[config.mk]
export PLATFORM = asap7
export DESIGN_NAME = mskaes_round_ctrl_flat
export DESIGN_NICKNAME = d
export VERILOG_FILES = /design/src/rtl/mskaes_round_ctrl_pkg.sv /design/src/rtl/mskaes_round_ctrl_if.sv /design/src/rtl/mskaes_round_ctrl_lat.sv /design/src/rtl/mskaes_round_ctrl.sv /design/src/flat_wrapper.sv
export SDC_FILE = /design/constraint.sdc
export NUM_CORES = 1
export LEC_CHECK = 0
export BUFFER_PORTS_ARGS = -buffer_cell BUFx2_ASAP7_75t_R
export CORE_MARGIN = 1
export CORE_UTILIZATION = 54
export CORNER = WC
export CTS_BUF_LIST = BUFx8_ASAP7_75t_R
export CTS_CLUSTER_SIZE = 12
export DETAILED_ROUTE_END_ITERATION = 6
export HOLD_SLACK_MARGIN = 8.0
export MAX_ROUTING_LAYER = M5
export PLACE_DENSITY_LB_ADDON = 0.1
export SLEW_MARGIN = 5
export SYNTH_ARGS = -nofsm -noshare
export SYNTH_HDL_FRONTEND = slang
export SYNTH_SLANG_ARGS = --single-unit
export TNS_END_PERCENT = 5
[constraint.sdc]
# times in ps, capacitances in fF
create_clock -name clk -period 470 [get_ports clk]
set_input_delay 94 -clock clk [delete_from_list [all_inputs] [get_ports clk]]
set_output_delay 94 -clock clk [all_outputs]
set_load 2 [all_outputs]
[src/rtl/mskaes_round_ctrl_pkg.sv]
// Shared types and defaults for the masked AES round controller.
// Holds the FSM state encoding, default sizes and counter-width helper.
package mskaes_ctrl_pkg;

  localparam int AES_NROUNDS = 10;
  localparam int SB_LAT_DEF  = 3;
  localparam int CNT_W       = $clog2(SB_LAT_DEF);

  typedef enum logic [2:0] {
    IDLE = 3'd0,
    LOAD = 3'd1,
    SB   = 3'd2,
    WAIT = 3'd3,
    LIN  = 3'd4,
    OUT  = 3'd5,
    CLR  = 3'd6
  } state_e;

  // SB_LAT=2 loads a count of 0, which still needs one bit.
  function automatic int cnt_width(input int lat);
    return (lat > 2) ? $clog2(lat) : 1;
  endfunction

endpackage

[src/rtl/mskaes_round_ctrl_if.sv]
// Handshake bundle of the round controller: block in, block out, randomness.
// master = controller side, slave = surrounding datapath / testbench.
interface mskaes_round_ctrl_if;

  logic in_valid;
  logic in_ready;
  logic out_valid;
  logic out_ready;
  logic rnd_req;
  logic rnd_valid;

  modport master (
    input  in_valid, out_ready, rnd_valid,
    output in_ready, out_valid, rnd_req
  );

  modport slave (
    output in_valid, out_ready, rnd_valid,
    input  in_ready, out_valid, rnd_req
  );

endinterface

[src/rtl/mskaes_round_ctrl_lat.sv]
// Loadable down-counter with zero flag; times the S-box pipeline wait.
// Ports: clk, nrst (sync, active-low), load/val, dec, zero.
module mskaes_lat_cnt #(
  parameter int W = 2
) (
  input  logic         clk,
  input  logic         nrst,
  input  logic         load,
  input  logic [W-1:0] val,
  input  logic         dec,
  output logic         zero
);

  logic [W-1:0] cnt;

  always_ff @(posedge clk) begin
    if (!nrst) begin
      cnt <= '0;
    end else if (load) begin
      cnt <= val;
    end else if (dec && (cnt != '0)) begin
      cnt <= cnt - W'(1);
    end
  end

  assign zero = (cnt == '0);

endmodule

[src/rtl/mskaes_round_ctrl.sv]
// Round sequencer for a masked AES-128 SubBytes layer (control only).
// Ports: clk, nrst, io (handshakes), sb_feed, state_load, state_en,
//   mc_bypass, key_init, key_step, round, busy, done, state_clr.
// Optional macro MSKAES_CTRL_ZEROIZE_EN adds a one-cycle CLR state.
module mskaes_round_ctrl
  import mskaes_ctrl_pkg::*;
#(
  parameter int NROUNDS = AES_NROUNDS,
  parameter int SB_LAT  = SB_LAT_DEF,
  parameter int RW      = 4
) (
  input  logic                clk,
  input  logic                nrst,
  mskaes_round_ctrl_if.master io,
  output logic                sb_feed,
  output logic                state_load,
  output logic                state_en,
  output logic                mc_bypass,
  output logic                key_init,
  output logic                key_step,
  output logic [RW-1:0]       round,
  output logic                busy,
  output logic                done,
  output logic                state_clr
);

  localparam int CW = cnt_width(SB_LAT);

  localparam logic [2:0] S_IDLE = IDLE;
  localparam logic [2:0] S_LOAD = LOAD;
  localparam logic [2:0] S_SB   = SB;
  localparam logic [2:0] S_WAIT = WAIT;
  localparam logic [2:0] S_LIN  = LIN;
  localparam logic [2:0] S_OUT  = OUT;
  localparam logic [2:0] S_CLR  = CLR;

`ifdef MSKAES_CTRL_ZEROIZE_EN
  localparam logic [2:0] S_POST = S_CLR;
`else
  localparam logic [2:0] S_POST = S_IDLE;
`endif

  localparam logic [RW-1:0] LAST    = RW'(NROUNDS);
  localparam logic [CW-1:0] CNT_LD  = CW'(SB_LAT - 2);

  logic [2:0] st;
  logic       cnt_zero;
  logic       last_rnd;

  assign last_rnd = (round == LAST);

  // Counter is loaded on the feed so WAIT spans SB_LAT-1 cycles.
  mskaes_lat_cnt #(
    .W(CW)
  ) u_lat (
    .clk (clk),
    .nrst(nrst),
    .load(sb_feed),
    .val (CNT_LD),
    .dec (st == S_WAIT),
    .zero(cnt_zero)
  );

  always_ff @(posedge clk) begin
    if (!nrst) begin
      st    <= S_IDLE;
      round <= '0;
    end else begin
      unique case (st)
        S_IDLE: begin
          if (io.in_valid) begin
            st    <= S_LOAD;
            round <= RW'(1);
          end
        end
        S_LOAD: st <= S_SB;
        S_SB: begin
          if (io.rnd_valid) st <= S_WAIT;
        end
        S_WAIT: begin
          if (cnt_zero) st <= S_LIN;
        end
        S_LIN: begin
          if (last_rnd) begin
            st <= S_OUT;
          end else begin
            st    <= S_SB;
            round <= round + RW'(1);
          end
        end
        S_OUT: begin
          if (io.out_ready) begin
            st    <= S_POST;
            round <= '0;
          end
        end
        S_CLR:   st <= S_IDLE;
        default: st <= S_IDLE;
      endcase
    end
  end

  assign io.in_ready  = (st == S_IDLE);
  assign io.rnd_req   = (st == S_SB);
  assign io.out_valid = (st == S_OUT);

  assign busy       = (st != S_IDLE);
  assign state_load = (st == S_LOAD);
  assign key_init   = (st == S_LOAD);
  assign sb_feed    = io.rnd_req & io.rnd_valid;
  assign state_en   = (st == S_LIN);
  assign key_step   = (st == S_LIN);
  assign mc_bypass  = (st == S_LIN) & last_rnd;
  assign done       = io.out_valid & io.out_ready;

`ifdef MSKAES_CTRL_ZEROIZE_EN
  assign state_clr = (st == S_CLR);
`else
  assign state_clr = 1'b0;
`endif

endmodule

[src/flat_wrapper.sv]
// flat-port wrapper written by rule: the top's interface ports become plain ports
module mskaes_round_ctrl_flat import mskaes_ctrl_pkg::*;
#(
  parameter int NROUNDS = AES_NROUNDS,
  parameter int SB_LAT  = SB_LAT_DEF,
  parameter int RW      = 4
)
  (clk, nrst, sb_feed, state_load, state_en, mc_bypass, key_init, key_step, round, busy, done, state_clr, io_in_valid, io_out_ready, io_rnd_valid, io_in_ready, io_out_valid, io_rnd_req);
  mskaes_round_ctrl_if io_i ();
  input  logic clk;
  input  logic nrst;
  output logic sb_feed;
  output logic state_load;
  output logic state_en;
  output logic mc_bypass;
  output logic key_init;
  output logic key_step;
  output logic [RW-1:0] round;
  output logic busy;
  output logic done;
  output logic state_clr;
  input wire logic [$bits(io_i.in_valid)-1:0] io_in_valid;
  input wire logic [$bits(io_i.out_ready)-1:0] io_out_ready;
  input wire logic [$bits(io_i.rnd_valid)-1:0] io_rnd_valid;
  output wire logic [$bits(io_i.in_ready)-1:0] io_in_ready;
  output wire logic [$bits(io_i.out_valid)-1:0] io_out_valid;
  output wire logic [$bits(io_i.rnd_req)-1:0] io_rnd_req;
  assign io_i.in_valid = io_in_valid;
  assign io_i.out_ready = io_out_ready;
  assign io_i.rnd_valid = io_rnd_valid;
  assign io_in_ready = io_i.in_ready;
  assign io_out_valid = io_i.out_valid;
  assign io_rnd_req = io_i.rnd_req;
  mskaes_round_ctrl #(.NROUNDS(NROUNDS), .SB_LAT(SB_LAT), .RW(RW)) u_core (.clk(clk), .nrst(nrst), .io(io_i), .sb_feed(sb_feed), .state_load(state_load), .state_en(state_en), .mc_bypass(mc_bypass), .key_init(key_init), .key_step(key_step), .round(round), .busy(busy), .done(done), .state_clr(state_clr));
endmodule
[asap7_excerpts/config.mk]
# Excerpt of asap7/config.mk
# The design's config.mk overrides what is set with ?=.
export DONT_USE_CELLS          = *x1p*_ASAP7* *xp*_ASAP7*
export DONT_USE_CELLS          += SDF* ICG*
export IO_PLACER_H             ?= M4
export IO_PLACER_V             ?= M5
export PLACE_DENSITY ?= 0.60
export MIN_ROUTING_LAYER       ?= M2
export MIN_CLK_ROUTING_LAYER   ?= M4
export MAX_ROUTING_LAYER       ?= M7
[asap7_excerpts/tech.lef]
# Excerpt of asap7/lef/asap7_tech_1x_201209.lef
LAYER M2
  TYPE ROUTING ;
  DIRECTION HORIZONTAL ;
  WIDTH 0.018 ;
  PITCH 0.045 0.036 ;
END M2
LAYER M3
  TYPE ROUTING ;
  DIRECTION VERTICAL ;
  PITCH 0.036 ;
  WIDTH 0.018 ;
END M3
LAYER M4
  TYPE ROUTING ;
  DIRECTION HORIZONTAL ;
  PITCH 0.048 ;
  WIDTH 0.024 ;
END M4
LAYER M5
  TYPE ROUTING ;
  DIRECTION VERTICAL ;
  PITCH 0.048 ;
  WIDTH 0.024 ;
END M5
LAYER M6
  TYPE ROUTING ;
  DIRECTION HORIZONTAL ;
  PITCH 0.064 ;
  WIDTH 0.032 ;
END M6
LAYER M7
  TYPE ROUTING ;
  DIRECTION VERTICAL ;
  PITCH 0.064 ;
  WIDTH 0.032 ;
  TYPE ROUTING ;
  DIRECTION VERTICAL ;
END M7
# Excerpt of asap7/lef/asap7sc7p5t_28_R_1x_220121a.lef
SITE asap7sc7p5t
  CLASS CORE ;
  SIZE 0.054 BY 0.270 ;
END asap7sc7p5t
[asap7_excerpts/setRC.tcl]
# Excerpt of asap7/setRC.tcl
# kohm/um and fF/um, for estimates until the routed wires are extracted.
set_layer_rc -layer M2 -resistance 4.62311E-02 -capacitance 1.84542E-01
set_layer_rc -layer M3 -resistance 3.63251E-02 -capacitance 1.53955E-01
set_layer_rc -layer M4 -resistance 2.03083E-02 -capacitance 1.89434E-01
set_layer_rc -layer M5 -resistance 1.93005E-02 -capacitance 1.71593E-01
set_layer_rc -layer M6 -resistance 1.18619E-02 -capacitance 1.76146E-01
set_layer_rc -layer M7 -resistance 1.25311E-02 -capacitance 1.47030E-01
set_wire_rc -signal -resistance 3.23151E-02 -capacitance 1.73323E-01
set_wire_rc -clock -resistance 5.13971E-02 -capacitance 1.44549E-01
[asap7_excerpts/cells.lib]
/* An excerpt, not the whole library; the values are those that the flow read. It holds, for a
   selection of cell families, the type with the most total area after synthesis. It also covers
   part of the worst setup path after synthesis. Some of that path's arcs have their delay table,
   with only the index points near the path's slews and loads. Of an arc's conditions, only those
   that set its delay on the path are kept. All files have the units and conditions of the first.
   Other cells, attributes and tables are omitted. */
/* asap7/lib/NLDM/asap7sc7p5t_AO_RVT_SS_nldm_211120.lib.gz */
library (asap7sc7p5t_AO_RVT_SS_nldm_211120) {
  delay_model : table_lookup;
  capacitive_load_unit (1,ff);
  leakage_power_unit : "1pW";
  time_unit : "1ps";
  voltage_unit : "1V";
  nom_temperature : 100;
  nom_voltage : 0.63;
  operating_conditions (PVT_0P63V_100C) {
    process : 1;
    temperature : 100;
    voltage : 0.63;
  }
  lu_table_template (delay_template_7x7_x1) {
    variable_1 : input_net_transition;
    variable_2 : total_output_net_capacitance;
  }
  cell (AO32x1_ASAP7_75t_R) {
    area : 0.11664;
    leakage_power () {
      value : 1602.66;
    }
    pin (Y) {
      direction : output;
      function : "(A1 * A2 * A3) + (B1 * B2)";
      max_capacitance : 46.08;
      timing () {
        related_pin : "A3";
        timing_sense : positive_unate;
        timing_type : combinational;
        when : "(A1 * A2 * B1 * !B2)";
        cell_rise (delay_template_7x7_x1) {
          index_1 ("20, 40");
          index_2 ("0.72, 1.44");
          values ( \
            "36.7287, 42.633", \
            "40.5242, 46.4387" \
          );
        }
      }
    }
    pin (A1) {
      direction : input;
      capacitance : 0.466978;
    }
    pin (A2) {
      direction : input;
      capacitance : 0.382854;
    }
    pin (A3) {
      direction : input;
      capacitance : 0.431154;
    }
    pin (B1) {
      direction : input;
      capacitance : 0.415392;
    }
    pin (B2) {
      direction : input;
      capacitance : 0.373094;
    }
  }
}
/* asap7/lib/NLDM/asap7sc7p5t_INVBUF_RVT_SS_nldm_220122.lib.gz */
library (asap7sc7p5t_INVBUF_RVT_SS_nldm_211120) {
  lu_table_template (delay_template_7x7_x1) {
    variable_1 : input_net_transition;
    variable_2 : total_output_net_capacitance;
  }
  cell (BUFx3_ASAP7_75t_R) {
    area : 0.08748;
    pin (Y) {
      direction : output;
      function : "A";
      max_capacitance : 92.16;
      timing () {
        related_pin : "A";
        timing_sense : positive_unate;
        timing_type : combinational;
        cell_rise (delay_template_7x7_x1) {
          index_1 ("5, 10, 20");
          index_2 ("1.44, 2.88");
          values ( \
            "21.6123, 25.3873", \
            "23.3848, 27.1437", \
            "27.1431, 30.8771" \
          );
        }
      }
    }
    pin (A) {
      direction : input;
      capacitance : 0.587707;
    }
  }
  cell (INVx1_ASAP7_75t_R) {
    area : 0.04374;
    leakage_power () {
      value : 707.158;
    }
    pin (Y) {
      direction : output;
      function : "!A";
      max_capacitance : 46.08;
      timing () {
        related_pin : "A";
        timing_sense : negative_unate;
        timing_type : combinational;
        cell_fall (delay_template_7x7_x1) {
          index_1 ("20, 40");
          index_2 ("1.44, 2.88");
          values ( \
            "17.2632, 24.2587", \
            "23.5335, 31.9242" \
          );
        }
      }
    }
    pin (A) {
      direction : input;
      capacitance : 0.578766;
    }
  }
}
/* asap7/lib/NLDM/asap7sc7p5t_SEQ_RVT_SS_nldm_220123.lib */
library (asap7sc7p5t_SEQ_RVT_SS_nldm_220123) {
  cell (DFFHQNx1_ASAP7_75t_R) {
    area : 0.2916;
    leakage_power () {
      value : 3148.24;
    }
    pin (QN) {
      direction : output;
      function : "IQN";
      max_capacitance : 46.08;
    }
    pin (CLK) {
      direction : input;
      capacitance : 0.446638;
    }
    pin (D) {
      direction : input;
      capacitance : 0.524726;
    }
    ff (IQN,IQNN) {
      clocked_on : "CLK";
      next_state : "!D";
    }
  }
}
/* asap7/lib/NLDM/asap7sc7p5t_SIMPLE_RVT_SS_nldm_211120.lib.gz */
library (asap7sc7p5t_SIMPLE_RVT_SS_nldm_211120) {
  lu_table_template (delay_template_7x7_x1) {
    variable_1 : input_net_transition;
    variable_2 : total_output_net_capacitance;
  }
  cell (AND3x1_ASAP7_75t_R) {
    area : 0.08748;
    leakage_power () {
      value : 1507.8;
    }
    pin (Y) {
      direction : output;
      function : "(A * B * C)";
      max_capacitance : 46.08;
    }
    pin (A) {
      direction : input;
      capacitance : 0.548668;
    }
    pin (B) {
      direction : input;
      capacitance : 0.511133;
    }
    pin (C) {
      direction : input;
      capacitance : 0.510343;
    }
  }
  cell (NAND2x1_ASAP7_75t_R) {
    area : 0.08748;
    leakage_power () {
      value : 1019.9;
    }
    pin (Y) {
      direction : output;
      function : "(!A) + (!B)";
      max_capacitance : 46.08;
    }
    pin (A) {
      direction : input;
      capacitance : 0.924899;
    }
    pin (B) {
      direction : input;
      capacitance : 0.924444;
    }
  }
  cell (NAND3x1_ASAP7_75t_R) {
    area : 0.16038;
    pin (Y) {
      direction : output;
      function : "(!A) + (!B) + (!C)";
      max_capacitance : 46.08;
      timing () {
        related_pin : "B";
        timing_sense : negative_unate;
        timing_type : combinational;
        cell_rise (delay_template_7x7_x1) {
          index_1 ("40, 80");
          index_2 ("0.72, 1.44");
          values ( \
            "29.8894, 35.0387", \
            "40.4237, 47.2895" \
          );
        }
      }
    }
    pin (A) {
      direction : input;
      capacitance : 1.2053;
    }
    pin (B) {
      direction : input;
      capacitance : 1.17111;
    }
    pin (C) {
      direction : input;
      capacitance : 1.11928;
    }
  }
  cell (OR5x1_ASAP7_75t_R) {
    area : 0.11664;
    pin (Y) {
      direction : output;
      function : "(A) + (B) + (C) + (D) + (E)";
      max_capacitance : 46.08;
      timing () {
        related_pin : "C";
        timing_sense : positive_unate;
        timing_type : combinational;
        cell_fall (delay_template_7x7_x1) {
          index_1 ("20, 40");
          index_2 ("0.72, 1.44, 2.88");
          values ( \
            "70.1291, 77.1945, 88.3659", \
            "73.5133, 80.5999, 91.7795" \
          );
        }
      }
    }
    pin (A) {
      direction : input;
      capacitance : 0.483058;
    }
    pin (B) {
      direction : input;
      capacitance : 0.434739;
    }
    pin (C) {
      direction : input;
      capacitance : 0.433194;
    }
    pin (D) {
      direction : input;
      capacitance : 0.434474;
    }
    pin (E) {
      direction : input;
      capacitance : 0.47167;
    }
  }
}
Cells and area after synthesis, for the excerpt's cell types:

Instances and area
* DFFHQNx1: count 9, area 2.624 µm²
* NAND2x1: count 9, area 0.787 µm²
* AND3x1: count 7, area 0.612 µm²
* INVx1: count 13, area 0.569 µm²
* AO32x1: count 4, area 0.467 µm²
* BUFx3: count 3, area 0.262 µm²
* NAND3x1: count 1, area 0.160 µm²
* OR5x1: count 1, area 0.117 µm²
* types not in the excerpt (18): count 41, area 4.126 µm²
* total: count 88, area 9.725 µm²

Worst setup path after synthesis, arc by arc:

Ideal clock, no wire load.

* path kind: register -> register
* launch clock arrival: 0.0 ps

Arcs
* DFFHQNx1: arc CLK -> QN, edge in and out rise -> rise, slew at the input 0.0 ps, fanout 1, output load 1.12 fF, arc delay 71.3 ps
* BUFx6f: arc A -> Y, edge in and out rise -> rise, slew at the input 34.2 ps, fanout 8, output load 5.63 fF, arc delay 34.3 ps
* INVx1: arc A -> Y, edge in and out rise -> fall, slew at the input 20.1 ps, fanout 5, output load 2.45 fF, arc delay 22.2 ps
* OR5x1: arc C -> Y, edge in and out fall -> fall, slew at the input 28.2 ps, fanout 1, output load 0.43 fF, arc delay 68.6 ps
* AO32x1: arc A3 -> Y, edge in and out fall -> fall, slew at the input 23.1 ps, fanout 4, output load 3.44 fF, arc delay 66.3 ps
* NAND3x1: arc B -> Y, edge in and out fall -> rise, slew at the input 44.4 ps, fanout 1, output load 0.43 fF, arc delay 28.9 ps
* AO32x1: arc A3 -> Y, edge in and out rise -> rise, slew at the input 27.7 ps, fanout 1, output load 0.59 fF, arc delay 37.1 ps
* BUFx3: arc A -> Y, edge in and out rise -> rise, slew at the input 19.9 ps, fanout 1, output load 0.52 fF, arc delay 24.7 ps

* arrival: 353.5 ps
* required time: 442.7 ps
* path slack: 89.2 ps

==> flow_summary.yaml <==
worst_setup_path:
  critPathTopFamily: "buffers and inverters"
  crit_fanout: 6
  timing.rr.start: "u_core.st[0]$_SDFFE_PN0P_"
  worst-setup-path-type: "reg2out"
  worst_ep_arrival_time_ps: 367
  crit_buf_inv: 3
  cp-start-kind: "register"
  r2r_slack_ps: 83
  cp_cell_sequence: "INVx1 -> OR3x1 -> INVx2 -> AND2x4 -> BUFx2"
  critPathSlowestCell: "DFFHQNx1"
  worst_ep_required_time_ps: 376
  worstReg2RegEnd: "u_core.round[2]$_SDFFE_PN0P_"
  rr_worst_depth: 5
  critPathCaptureType: "primary output"
  max_stage_delay_ps: 98
clock_network:
  htreeDepth: 1
  clkLatencyLatePin_ps: 60
  root_buffer: "BUFx8"
  numCtsBuffers: 3
  cts_tree: "built"
  clock_sinks: 9
  path_clk_slew_ps: 16
  ctsHoldBuffers: 0
  clockBufferDepth: 2
layout:
  layout_commonest_cell: "BUFx2"
  fin_area_um2: 11.8
  drive_above_1_share: 0.413
  nets: 110
  syn_to_final_growth_pct: 21.1
  fin_cells: 134
  antenna_cells: 0
  final_cell_mix: "BUFx2, INVx1, NAND2x1, DFFHQNx1, AND3x1"
  fin_util: 0.691
pwr:
  ir_worst_vdd_v: 0.00323
  p_leak_nw: 149
  p_per_area_mw_per_mm2: 10500
yosys:
  ys_seq_area_frac: 0.270
  synthesis.area_um2: 9.73
  synth-adder-area-share: 0
  synth_seq_cells: 9
  synth_cell_types: 26
  synth-compound-area-share: 0.160
  avgSynthCellArea_um2: 0.111
  synth-simple-area-share: 0.369
  yosysWarnings: 1
  synth_comb_area_leader: "simple AND/OR/NAND/NOR gates"
  synth_xor_area_frac: 0.0165
  syn_nets: 93
  synth_cells: 88
placement:
  placed_cells: 129
  port_buffers: 19
  preCtsSetupSlack_ps: 67.7
  dp_hpwl_um: 149
  gp_congestion: 0.537
  post_dp_cell_area_um2: 11.1
drt:
  drc_errors: 0
  drt-total-wl_um: 191
  vias_per_cell: 6.01
  drt-initial-drc-count: 12
  vias: 806
  post_drt_wl_per_cell_um: 1.43
  drtPass1Iterations: 2
  drtAntennaViolNets: 0
grt:
  grt_max_degree: 12
  gr-total-overflow: 0
  gr-usage-m2: 0.142
  use_m3: 0.128
  busiest_layer: "M2"
  globalRouteTotalUtil: 0.0883
  grt_pass1_wl_um: 317
  first_global_vias: 761
  m4_usage: 0.0243
floorplanning:
  dieWidth_um: 6.24
  start_util: 0.570
  rows: 15
  core-area_um2: 17.1
  ios: 21
  die-area_um2: 39.0
  die_h_um: 6.24
worst_hold_path:
  holdPathEnd: "u_core.u_lat.cnt[0]$_SDFFE_PN0P_"
  hp-class: "in2reg"
  hold_path_depth: 2
  min_from: "nrst"
sta:
  report.final.slew_viol_count: 0
  fin_crit_sh: 0.981
  rsz0062_at_grt: "true"
  fmaxAchievable_ghz: 2.17
  clock_skew_ps: 1.43
  hold_viol: 0
  tightest_slew_ps: 115
  max_slew_margin: 0.642
  holdWs_ps: 86.0
  period_needed_ps: 461
  fin_ws_ps: 8.98
  finalSetupViolCount: 0
status:
  status: "complete, no violations"
run:
  max_cap_viol_count: 0
==> power breakdown <==
part	total, W	leakage (nW)	internal (W)	switching, W
Clock	0.0000245	10.3	0.0000172	0.00000731
Combinational	0.0000675	114	0.0000324	0.0000350
Sequential	0.0000315	23.9	0.0000255	0.00000593
Total	0.000123	149	0.0000751	0.0000482
==> sequential cells by signal, indices dropped and copies added, names as in the netlist <==
signal	flops
u_core.round	4
u_core.u_lat.cnt	2
u_core.st	3
==> synth_stat cells <==
master | count | area (um2)
AO21x1 | 1 | 0.0875
AO32x1 | 4 | 0.467
OAI21x1 | 1 | 0.117
BUFx2 | 5 | 0.365
AND4x1 | 4 | 0.408
INVx2 | 2 | 0.117
AND2x2 | 4 | 0.350
OR2x2 | 1 | 0.0875
OR3x1 | 3 | 0.262
OA21x2 | 4 | 0.408
AND3x2 | 3 | 0.306
NOR2x1 | 4 | 0.350
AO221x1 | 1 | 0.146
NAND2x1 | 9 | 0.787
AND2x4 | 1 | 0.146
AND3x1 | 7 | 0.612
OR5x1 | 1 | 0.117
AO221x2 | 1 | 0.160
DFFHQNx1 | 9 | 2.62
BUFx6f | 3 | 0.437
INVx1 | 13 | 0.569
NAND3x1 | 1 | 0.160
TIELOx1 | 1 | 0.0437
AOI211x1 | 1 | 0.175
BUFx3 | 3 | 0.262
XOR2x2 | 1 | 0.160
==> routing by layer <==
metal,wire (um),vias to the layer above
M7,0,-
M4,20,17
M2,70,421
M5,11,0
M6,0,0
M1,-,318
M3,88,50
==> logic make-up after synthesis <==
group / count (synthesis)
DFF: 9
xor gates and xnor gates: 1
AOI/OAI and AO/OA: 13
other: 1
and+or+nand+nor: 38
buffers and inverters: 26
==> cell type report <==
type | instances | area [um2]
Inverter | 15 | 0.685
Sequential cell | 9 | 2.62
Fill cell | 98 | 5.28
Clock inverter | 1 | 0.0437
Timing Repair Buffer | 23 | 1.68
Clock buffer | 3 | 0.525
Multi-Input combinational cell | 52 | 5.31
Tap cell | 30 | 0.875
Tie cell | 1 | 0.0437
==> through the flow <==
step | setup TNS [ps] | total power [W]
CTS | 0 | 0.000123
floorplan | 0 | 0.0000932
finish | 0 | 0.000123
global placement | 0 | 0.0000979
global route | -1.29 | 0.000128
detailed placement | 0 | 0.0000983
==> timing repair <==
action / in CTS / in global routing
hold endpoints to repair: 0 / 0
endpoints found under the setup margin: 0 / 2
gates resized for setup: 0 / 0
setup buffers: 0 / 1
==> worst max-delay path by stage <==
stage | from | end | slack (ps) | cells after the start
finish | u_core.st[0]$_SDFFE_PN0P_ | mc_bypass | 9 | 5
CTS | u_core.st[0]$_SDFFE_PN0P_ | mc_bypass | 0.1 | 5
detailed placement | u_core.st[0]$_SDFFE_PN0P_ | mc_bypass | 68 | 5
global route | u_core.st[0]$_SDFFE_PN0P_ | mc_bypass | -1 | 5
floorplan | u_core.st[0]$_SDFFE_PN0P_ | u_core.round[1]$_SDFFE_PN0P_ | 89 | 7
global placement | u_core.st[0]$_SDFFE_PN0P_ | mc_bypass | 69 | 5
Note: power is estimated with default switching activity, not from simulation.
